### src/rtl/controlador_memoria_pkg.sv
// controlador_memoria_pkg: shared FSM state type and memory geometry defaults
package controlador_memoria_pkg;
  typedef enum logic [1:0] {IDLE, READ, WRITE, RESP} estado_t;
  localparam int DATA_W_DEF = 32;
  localparam int MEM_AW_DEF = 7;
  localparam int MEM_DEPTH = 2 ** MEM_AW_DEF;
endpackage

### src/rtl/contador_saturado.sv
// contador_saturado: enable-driven up counter that sticks at its maximum value
module contador_saturado #(
  parameter int W = 16
) (
  input  logic         clk,
  input  logic         rst,
  input  logic         en,
  output logic [W-1:0] q
);
  always_ff @(posedge clk)
    q <= rst ? '0 : (en && !(&q)) ? q + 1'b1 : q;
endmodule

### src/rtl/controlador_memoria.sv
// controlador_memoria: single-outstanding valid/ready initiator for the 128x32 memory
module controlador_memoria
  import controlador_memoria_pkg::*;
#(
  parameter int DATA_W = DATA_W_DEF,
  parameter int MEM_AW = MEM_AW_DEF,
  parameter int REQ_AW = 32,
  parameter int CNT_W  = 16
) (
  input  logic              clk,
  input  logic              rst,
  input  logic              req_valid,
  output logic              req_ready,
  input  logic              req_write,
  input  logic [REQ_AW-1:0] req_endereco,
  input  logic [DATA_W-1:0] req_dado,
  output logic              resp_valid,
  input  logic              resp_ready,
  output logic [DATA_W-1:0] resp_dado,
  output logic              resp_erro,
  output logic [DATA_W-1:0] mem_dado,
  output logic [MEM_AW-1:0] mem_endereco,
  output logic              mem_write,
  input  logic [DATA_W-1:0] mem_saida,
  output logic [CNT_W-1:0]  n_leituras,
  output logic [CNT_W-1:0]  n_escritas
);
  estado_t estado, prox;
  logic req_ready_d, resp_valid_d, resp_erro_d, mem_write_d;
  logic [DATA_W-1:0] resp_dado_d, mem_dado_d;
  logic [MEM_AW-1:0] mem_endereco_d;
  logic fora;
  assign fora = |req_endereco[REQ_AW-1:MEM_AW];
  always_comb begin
    prox = estado;
    req_ready_d = req_ready;
    resp_valid_d = resp_valid;
    resp_dado_d = resp_dado;
    resp_erro_d = resp_erro;
    mem_write_d = 1'b0;
    mem_endereco_d = mem_endereco;
    mem_dado_d = mem_dado;
    case (estado)
      IDLE: if (req_valid) begin
        req_ready_d = 1'b0;
        mem_endereco_d = req_endereco[MEM_AW-1:0];
        prox = fora ? RESP : req_write ? WRITE : READ;
        resp_valid_d = fora;
        resp_erro_d = fora;
        resp_dado_d = fora ? '0 : resp_dado;
        mem_write_d = !fora && req_write;
        mem_dado_d = (!fora && req_write) ? req_dado : mem_dado;
      end
      WRITE: begin
        prox = RESP;
        resp_valid_d = 1'b1;
        resp_erro_d = 1'b0;
        resp_dado_d = '0;
      end
      READ: begin
        prox = RESP;
        resp_valid_d = 1'b1;
        resp_erro_d = 1'b0;
        resp_dado_d = mem_saida;
      end
      RESP: if (resp_ready) begin
        prox = IDLE;
        resp_valid_d = 1'b0;
        req_ready_d = 1'b1;
      end
      default: prox = IDLE;
    endcase
  end
  always_ff @(posedge clk) begin
    if (rst) begin
      estado <= IDLE;
      req_ready <= 1'b1;
      resp_valid <= 1'b0;
      resp_dado <= '0;
      resp_erro <= 1'b0;
      mem_write <= 1'b0;
      mem_endereco <= '0;
      mem_dado <= '0;
    end else begin
      estado <= prox;
      req_ready <= req_ready_d;
      resp_valid <= resp_valid_d;
      resp_dado <= resp_dado_d;
      resp_erro <= resp_erro_d;
      mem_write <= mem_write_d;
      mem_endereco <= mem_endereco_d;
      mem_dado <= mem_dado_d;
    end
  end
  // counters advance on the closing edge of the single READ/WRITE cycle
  contador_saturado #(.W(CNT_W)) u_leituras (
    .clk(clk), .rst(rst), .en(estado == READ), .q(n_leituras)
  );
  contador_saturado #(.W(CNT_W)) u_escritas (
    .clk(clk), .rst(rst), .en(estado == WRITE), .q(n_escritas)
  );
endmodule

### config.mk
export PLATFORM = ihp-sg13g2
export DESIGN_NAME = controlador_memoria
export DESIGN_NICKNAME = d
export VERILOG_FILES = /design/src/rtl/controlador_memoria_pkg.sv /design/src/rtl/contador_saturado.sv /design/src/rtl/controlador_memoria.sv
export SDC_FILE = /design/constraint.sdc
export NUM_CORES = 1
export LEC_CHECK = 0
export BUFFER_PORTS_ARGS = -buffer_cell sg13g2_buf_4
export CAP_MARGIN = 0
export CORE_MARGIN = 30
export CORE_UTILIZATION = 55
export DETAILED_ROUTE_END_ITERATION = 12
export GPL_ROUTABILITY_DRIVEN = 0
export PLACE_DENSITY_LB_ADDON = 0.3
export SKIP_CTS_REPAIR_TIMING = 1
export SLEW_MARGIN = 20
export SYNTH_ARGS = -nofsm -noshare
export SYNTH_HDL_FRONTEND = slang
export SYNTH_SLANG_ARGS = --single-unit
### constraint.sdc
create_clock -name clk -period 2.2 [get_ports clk]
set_input_delay 0.33 -clock clk [delete_from_list [all_inputs] [get_ports clk]]
set_output_delay 0.33 -clock clk [all_outputs]
set_load 0.03 [all_outputs]
==> flow_summary.ini, run 1 <==
[drt]
routed_wl_um = 25200
wl_per_cell_um = 27.9
viasPerCell = 5.42
ant_nets = 0
num_vias = 4908
first_pass_iters = 4
drc = 0
first_iter_violations = 353

[clock_tree]
cts_buffers = 17
clk_latency_ns = 0.34
cts.path.max_buffers = 2
ctsHtreeMaxLevel = 4
clkTransAtPathRegs_ns = 0.04
root_buffer = buf_4
cts_sinks = 109
cts_tree = built

[setup_path]
crit_chain = buf_1 > nand2b_2 > nor2_2 > buf_1 > buf_1 > nand2_1 > o21ai_1
critPathMaxFanout = 8
cp-start-kind = register
critPathMostFrequentCell = buf_1
cp_data_arrival_time_ns = 1.67
worst_ep_required_time_ns = 2.40
setup.worst_path.end_class = register
slowest_delay_ns = 0.24
crit_family = buffers and inverters
crit_type = reg -> reg
worst-path-buf-inv = 3
cp_slowest_cell = dfrbpq_1

[layout]
diodes = 0
drive_gt1_share_pct = 26.6
synthToLayoutAreaGrowth_pct = 42.6
design_area_um2 = 14000
nets = 1006

[sta]
fmax_mhz = 679
finalHoldViolations = 0
hold_ws_ns = 0.152
skew_ns = 0.00671
finalSetupViolations = 0
setup_ws_ns = 0.727
rsz0062_at_grt = no
maxSlewHeadroom_pct = 85.5
drv_fanout = 1
period_share_pct = 67.0
worstMarginPinSlew_ns = 0.365
setup_tns_ns = 0
drv_slew = 0
min_period_ns = 1.47

[yosys]
syn_avg_cell_area_um2 = 17.4
synthCells = 563
ys_seq_elements = 109
synth_compound_area_share_pct = 7.32
syn_area_um2 = 9820
synth.area.mux_share_pct = 7.95
synth-xor-area-share_pct = 0
synth_warnings = 1
synth_comb_area_leader = simple AND/OR/NAND/NOR gates
netlist-cell-type-count = 35
yosysSeqAreaShare_pct = 54.4
yosys.area_share.simple_pct = 26.1

[pwr]
irDropWorstVdd_mv = 5.68
p_clk_share_pct = 23.8
p_per_area_nw_per_um2 = 302
internal_power_mw = 3.51
comb_power_share_pct = 10.2
p_leak_nw = 339
p_sw_share_pct = 16.9
p_sw_mw = 0.715
p_seq_share_pct = 66.0

[global_route]
grt_max_degree = 17
grt_pass1_wl_um = 36500
antenna_found_initial = 0
grt_pass1_vias = 4967
grt_overflow_total = 0
track_usage_pct = 8.89

[outcome]
status = complete, but fails checks
violations = max-fanout violations

[die]
initial_utilization_pct = 55.8
fp.coreArea_um2 = 17600
die_w_um = 194
die_height_um = 194
n_tap_cell = 0
dieArea_um2 = 37500
io_pins = 208
rows = 35

[place]
pre_cts_ws_ns = 0.504
place_area_um2 = 13600
io_buffers = 207
dp_hpwl_um = 21600

[job]
drv_cap = 0

[worst_hold_path]
min_path_type = in -> reg
## cell families (layout without fill, tap and decap cells)
family | Yosys count | after routing
flip-flops | 109 | 109
AND/OR/NAND/NOR | 284 | 284
other | 1 | 109
multiplexers | 43 | 43
AO/OA/AOI/OAI | 77 | 77
buffers and inverters | 49 | 284
## worst paths after layout
| path | start | to | slack (ns) | cells after the start |
|---|---|---|---|---|
| worst max-delay path | estado[0] | resp_dado[26] | 0.73 | 7 |
| worst max register to register | estado[0] | resp_dado[26] | 0.73 | 7 |
| worst min-delay path | mem_saida[11] | resp_dado[11] | 0.15 | 3 |
| worst min register to register | resp_dado[30] | resp_dado[30] | 0.30 | 2 |
## stage by stage
| stage | total power, mW | utilization [%] | cells |
|---|---|---|---|
| after detailed placement | 3.25 | 77.3 | 886 |
| final | 4.23 | 79.6 | 906 |
| after global routing | 4.36 | 79.6 | 906 |
| after floorplan | 3.02 | - | 671 |
| after global placement | 3.23 | 77.3 | 886 |
| after CTS | 4.25 | 79.6 | 906 |
## power groups by stage
stage | clock, mW | sequential (mW) | combinational (mW)
floorplan | 0 | 2.86 | 0.155
detailed placement | 0 | 2.82 | 0.427
finish | 1.01 | 2.79 | 0.432
global placement | 0 | 2.82 | 0.415
global route | 1.10 | 2.79 | 0.466
CTS | 1.03 | 2.79 | 0.429
## cell type report
type	count	area, µm²
flip-flops and latches	109	5340
multi-input cells	404	4060
fillers	704	3590
repair buffers	250	3320
tie cells	109	791
clock buffers	17	392
inverters	14	76.2
clock inverters	3	16.3
## worst register-to-register path: cells and delay by family (launching register included)
family,cells,stage delay (ns)
buf+inv,3,0.60
simple gates,3,0.44
flops,1,0.24
compound gates,1,0.05
## sequential cells by signal, indices dropped and copies added (netlist names)
| name | cells |
|---|---|
| mem_write | 1 |
| mem_dado | 32 |
| estado | 2 |
| resp_valid | 1 |
| u_leituras.q | 16 |
| req_ready | 1 |
| resp_erro | 1 |
| u_escritas.q | 16 |
| resp_dado | 32 |
| mem_endereco | 7 |
## metal layers
layer	share of wire [%]	wire, µm	GRT usage, %
Metal5	0.036	9	0
Metal2	59	14800	24.8
Metal4	2.4	612	0.0959
Metal3	39	9830	12.1
## cells in the final DEF, fill, tap and decap left out, drive strengths merged, types with 12 or more instances in the layout
cell type,n
mux2,43
nand2,93
dfrbpq,109
nand3,13
nor2,30
inv,17
tiehi,109
nor2b,78
nor3,21
nor4,12
buf,267
a21oi,29
o21ai,45
## cells in the mapped netlist
cell      instances  share of area (%)
nand4_1           8               0.89
o21ai_1          45                4.2
nor2_1           28                2.1
or3_1             4               0.52
nand2_2           1               0.11
or3_2             1               0.15
nor4_2            6                1.3
and3_1            2               0.26
nor4_1            6               0.67
buf_1            23                1.7
nor3_1           20                1.8
nor2b_1          77                7.1
mux2_1           43                7.9
dfrbpq_1        109                 54
nand3_1          13                1.2
inv_1            14               0.78
a221oi_1          2               0.30
nand2_1          92                6.8
and2_1            5               0.46
and4_1            5               0.74
or4_1             3               0.44
buf_2             7               0.65
nand3b_1          3               0.39
nor3_2            1               0.17
a21oi_1          28                2.6
buf_4             2               0.30
nand2b_1          2               0.18
or2_1             3               0.28
a21oi_2           1               0.15
nor2b_2           1               0.13
nand2b_2          1               0.15
nor2_2            2               0.22
tiehi             1              0.074
a21o_1            1               0.13
buf_8             3               0.72
No activity file was read; power rests on OpenSTA's default activity.
==> inputs of run 2 (changes only) <==
- CORE_UTILIZATION: 55 -> 46
- clock period: 2.2 -> 1.2 ns (I/O delays scaled with it)
==> run 2 against run 1 <==
Effect of this change:
- the run still ends with max-fanout violations unresolved
- setup slack got worse by 0.68 ns
- global-route usage is 0.87 points lower
- flip-flop and latch count unchanged
- final area rose by 7.6%
- clock power grew to 3.1 times the previous value
- via count is 3.9% higher
- count of clock-buffer cells in the layout grew 12
- routed wire length grew 2.8%
- worst hold slack got worse by 0.11 ns
- critical path type unchanged
- critical endpoint is now u_leituras.q[13]
- largest cell class unchanged
- largest power group unchanged
==> flow_summary.ini, run 2 (synthesis results as in run 1) <==
[pwr]
p_per_area_nw_per_um2 = 607
comb_power_share_pct = 9.3
irDropWorstVdd_mv = 9.32
p_sw_share_pct = 16.8
p_seq_share_pct = 56.1
p_sw_mw = 1.54
p_clk_share_pct = 34.5
p_leak_nw = 490
internal_power_mw = 7.61

[sta]
hold_ws_ns = 0.0462
drv_fanout = 1
drv_slew = 0
maxSlewHeadroom_pct = 89.2
min_period_ns = 1.15
skew_ns = 0.00517
finalSetupViolations = 0
finalHoldViolations = 0
fmax_mhz = 866
setup_tns_ns = 0
worstMarginPinSlew_ns = 0.272
period_share_pct = 96.2
rsz0062_at_grt = yes

[die]
initial_utilization_pct = 47.0
die_height_um = 206
n_tap_cell = 0
die_w_um = 206
io_pins = 208
dieArea_um2 = 42500
rows = 38
fp.coreArea_um2 = 20900

[setup_path]
cp-start-kind = register
cp_data_arrival_time_ns = 1.33
setup.worst_path.end_class = register
critPathMaxFanout = 8
crit_type = reg -> reg
worst_ep_required_time_ns = 1.38

[drt]
ant_nets = 0
drc = 0
wl_per_cell_um = 26.7
routed.top_layer = Metal4
viasPerCell = 5.25
num_vias = 5097
routed-wl-metal3_um = 9810
routed_wl_um = 25900
route.metal4.wl_um = 1110
first_iter_violations = 250
first_pass_iters = 4
wl_metal2_um = 15000

[clock_tree]
cts_tree = built
root_buffer = buf_8
cts_buffers = 17
cts_sinks = 109
clkTransAtPathRegs_ns = 0.03
ctsHtreeMaxLevel = 4
cts.path.max_buffers = 2
clk_latency_ns = 0.29

[global_route]
grt_max_degree = 17
antenna_found_initial = 0
grt_overflow_total = 0
grt_pass1_wl_um = 38200
grt_pass1_vias = 5313
track_usage_pct = 8.02

[worst_hold_path]
min_path_type = in -> reg

[layout]
fin_cells = 970
synthToLayoutAreaGrowth_pct = 53.5
diodes = 0
final_cell_mix = 210 x buf_4, 109 x tiehi, 98 x dfrbpq_1
mostFrequentLayoutCell = buf_4
top_regs = mem_dado x32, resp_dado x32
drive_gt1_share_pct = 28.9
seqCellArea_um2 = 5360
multi_input_area_um2 = 4110
finish.utilization_pct = 72.1
fillers = 937
nets = 1058

[job]
drv_cap = 0

[place]
io_buffers = 207
dp_cells = 930
dp_hpwl_um = 21800

[outcome]
violations = max-fanout violations
status = complete, but fails checks
[run 2: metal layers]
layer   track usage [%]  up-vias
Metal1                -     2688
Metal2             21.8     2258
Metal3             11.2      151
Metal4            0.259        0
Metal5                0        -
[run 2: final timing paths]
kind / end / cells after the start / slack, ns / startpoint
min reg2reg: resp_dado[14] / 2 / 0.30 / resp_dado[14]
min: resp_dado[31] / 3 / 0.05 / mem_saida[31]
max: u_leituras.q[13] / 6 / 0.05 / estado[1]
max reg2reg: u_leituras.q[13] / 6 / 0.05 / estado[1]
[run 2: cell type report]
| class | count | area share [%] |
|---|---|---|
| flip-flops and latches | 109 | 35.6 |
| multi-input cells | 404 | 27.3 |
| repair buffers | 302 | 25.7 |
| clock buffers | 29 | 5.55 |
| tie cells | 109 | 5.25 |
| inverters | 14 | 0.506 |
| clock inverters | 3 | 0.108 |
[run 2: power groups by stage]
stage          registers (mW)  logic [mW]  clock network, mW
2_1_floorplan            5.25       0.283                  0
3_3_place_gp             5.17       0.822                  0
3_5_place_dp             5.18       0.841                  0
4_1_cts                  5.13       0.845               3.23
5_1_grt                  5.14       0.923               3.34
6_report                 5.13       0.854               3.16
[run 2: critical path: stages (launching register included)]
cell	delay (ns)
dfrbpq_2	0.22
buf_1	0.09
nand2b_2	0.14
or4_1	0.27
buf_2	0.11
o21ai_1	0.09
and3_1	0.13
[run 2: stage by stage]
step	area [µm²]	total power, mW	setup WS (ns)
floorplan	10600	5.54	0.00911
global placement	14100	5.99	-0.223
detailed placement	14100	6.02	-0.267
CTS	14900	9.20	-0.0326
global route	15100	9.40	-0.0272
finish	15100	9.14	0.0457
==> inputs of run 3 (changes only) <==
- CORE_ASPECT_RATIO: default -> 1.75
- CORE_UTILIZATION: 46 -> 55
- PLACE_DENSITY_LB_ADDON: 0.3 -> 0.15
- clock period: 1.2 -> 1.5 ns (I/O delays scaled with it)
==> run 3 against run 2 <==
Effect of this change:
- the run still ends with max-fanout violations unresolved
- power shrank 22%
- first-iteration DRC count is 21% higher
- critical path depth down 1
- setup slack better by 0.11 ns
- clock power fell by 23%
- flip-flop and latch count did not move
- final area decreased by 3.3%
- via count fell by 0.84%
- non-clock buffer count is 39 lower
- routed wire length is 2.4% higher
- clock skew about the same
- register-to-register slack improved by 0.11 ns
- critical endpoint is now u_leituras.q[9]
==> flow_summary.ini, run 3 (synthesis results as in run 1) <==
[die]
die_height_um = 237
fp.coreArea_um2 = 17400
die_w_um = 161
dieArea_um2 = 38100
io_pins = 208
initial_utilization_pct = 56.3
rows = 46
n_tap_cell = 0

[sta]
finalSetupViolations = 0
worstMarginPinSlew_ns = 0.341
maxSlewHeadroom_pct = 86.4
rsz0062_at_grt = no
fmax_mhz = 742
skew_ns = 0.00530
drv_slew = 0
finalHoldViolations = 0
drv_fanout = 1
period_share_pct = 89.8
min_period_ns = 1.35

[drt]
drc = 0
num_vias = 5054
first_iter_violations = 302
first_pass_iters = 5
ant_nets = 0
wl_per_cell_um = 28.9
viasPerCell = 5.50
routed_wl_um = 26600

[outcome]
status = complete, but fails checks
violations = max-fanout violations

[global_route]
grt_pass1_wl_um = 39000
track_usage_pct = 9.41
global_route.usage.metal4_pct = 0.168
use_metal2_pct = 24.0
grt_overflow_total = 0
grt_pass1_vias = 5148
grt_max_degree = 17
metal3_usage_pct = 14.6
busiest_layer = Metal2
antenna_found_initial = 0

[layout]
nets = 1019
finish.utilization_pct = 83.5
mostFrequentLayoutCell = buf_4
top_regs = mem_dado x32, resp_dado x32
diodes = 0
final_cell_mix = 207 x buf_4, 109 x dfrbpq_1, 109 x tiehi
fin_cells = 919
synthToLayoutAreaGrowth_pct = 48.5
drive_gt1_share_pct = 27.0
fillers = 622

[setup_path]
crit_start = u_leituras.q[2]
setup.worst_path.end_class = register
critPathMaxFanout = 5
worst_ep_required_time_ns = 1.68
crit_chain = nand4_1 > buf_1 > nor3_2 > and3_1 > mux2_1
cp_slowest_cell = nand4_1
slowest_delay_ns = 0.28
cp_data_arrival_time_ns = 1.53
crit_type = reg -> reg
reg2reg_from = u_leituras.q[2]
cp-start-kind = register

[place]
dp_cells = 899
io_buffers = 207
dp_hpwl_um = 22200

[worst_hold_path]
min_path_type = in -> reg
worstHoldStart = mem_saida[30]

[clock_tree]
cts_tree = built
cts_sinks = 109
clk_latency_ns = 0.30
clkTransAtPathRegs_ns = 0.03
root_buffer = buf_8
cts.path.max_buffers = 2
cts_buffers = 17
ctsHtreeMaxLevel = 4

[pwr]
p_leak_nw = 315
p_per_area_nw_per_um2 = 491
irDropWorstVdd_mv = 9.92

[job]
drv_cap = 0
run 3: changes by cell type in the layout (fill, tap and decap cells not counted), sizes merged:
cell  previous run  this run
buf            331       280
run 3: routing by layer:
metal | vias up | routed length [µm]
Metal4 | 0 | 864
Metal3 | 162 | 11900
Metal1 | 2601 | -
Metal5 | - | 0
Metal2 | 2291 | 13800
run 3: final timing paths:
path	end	cells after the start	slack, ns
max	u_leituras.q[9]	5	0.15
min	resp_dado[30]	3	0.09
max reg2reg	u_leituras.q[9]	5	0.15
min reg2reg	resp_dado[10]	2	0.29
run 3: area by class of cell:
class	instances	area (µm²)	share of cell area [%]
sequential	109	5340	36.6
multi-input combinational	404	4060	27.9
clock inverter	3	16.3	0.112
clock buffer	17	749	5.14
timing repair buffer	263	3540	24.3
inverter	14	76.2	0.523
tie	109	791	5.43
run 3: worst max-delay path, delay by kind of cell, from the launching register on:
family                 cells  cell delay, ns
multiplexers               1            0.16
AND/OR/NAND/NOR            3            0.66
buffers and inverters      1            0.16
flip-flops                 1            0.25
run 3: per-stage QoR:
step | instance area (µm²) | setup slack (ns) | total power [mW] | hold WS (ns) | TNS (ns)
detailed placement | 13800 | -0.0441 | 4.77 | 0.290 | -0.427
CTS | 14600 | 0.157 | 7.18 | 0.0651 | 0
global placement | 13800 | 0.0213 | 4.75 | 0.285 | 0
finish | 14600 | 0.153 | 7.16 | 0.0860 | 0
floorplan | 10600 | 0.241 | 4.43 | 0.321 | 0
global route | 14600 | 0.0690 | 7.35 | 0.0592 | 0
run 3: power by group:
| group | internal [mW] | switching, mW |
|---|---|---|
| clock network | 1.60 | 0.815 |
| registers | 4.05 | 0.0457 |
| logic | 0.298 | 0.344 |
| total | 5.95 | 1.21 |
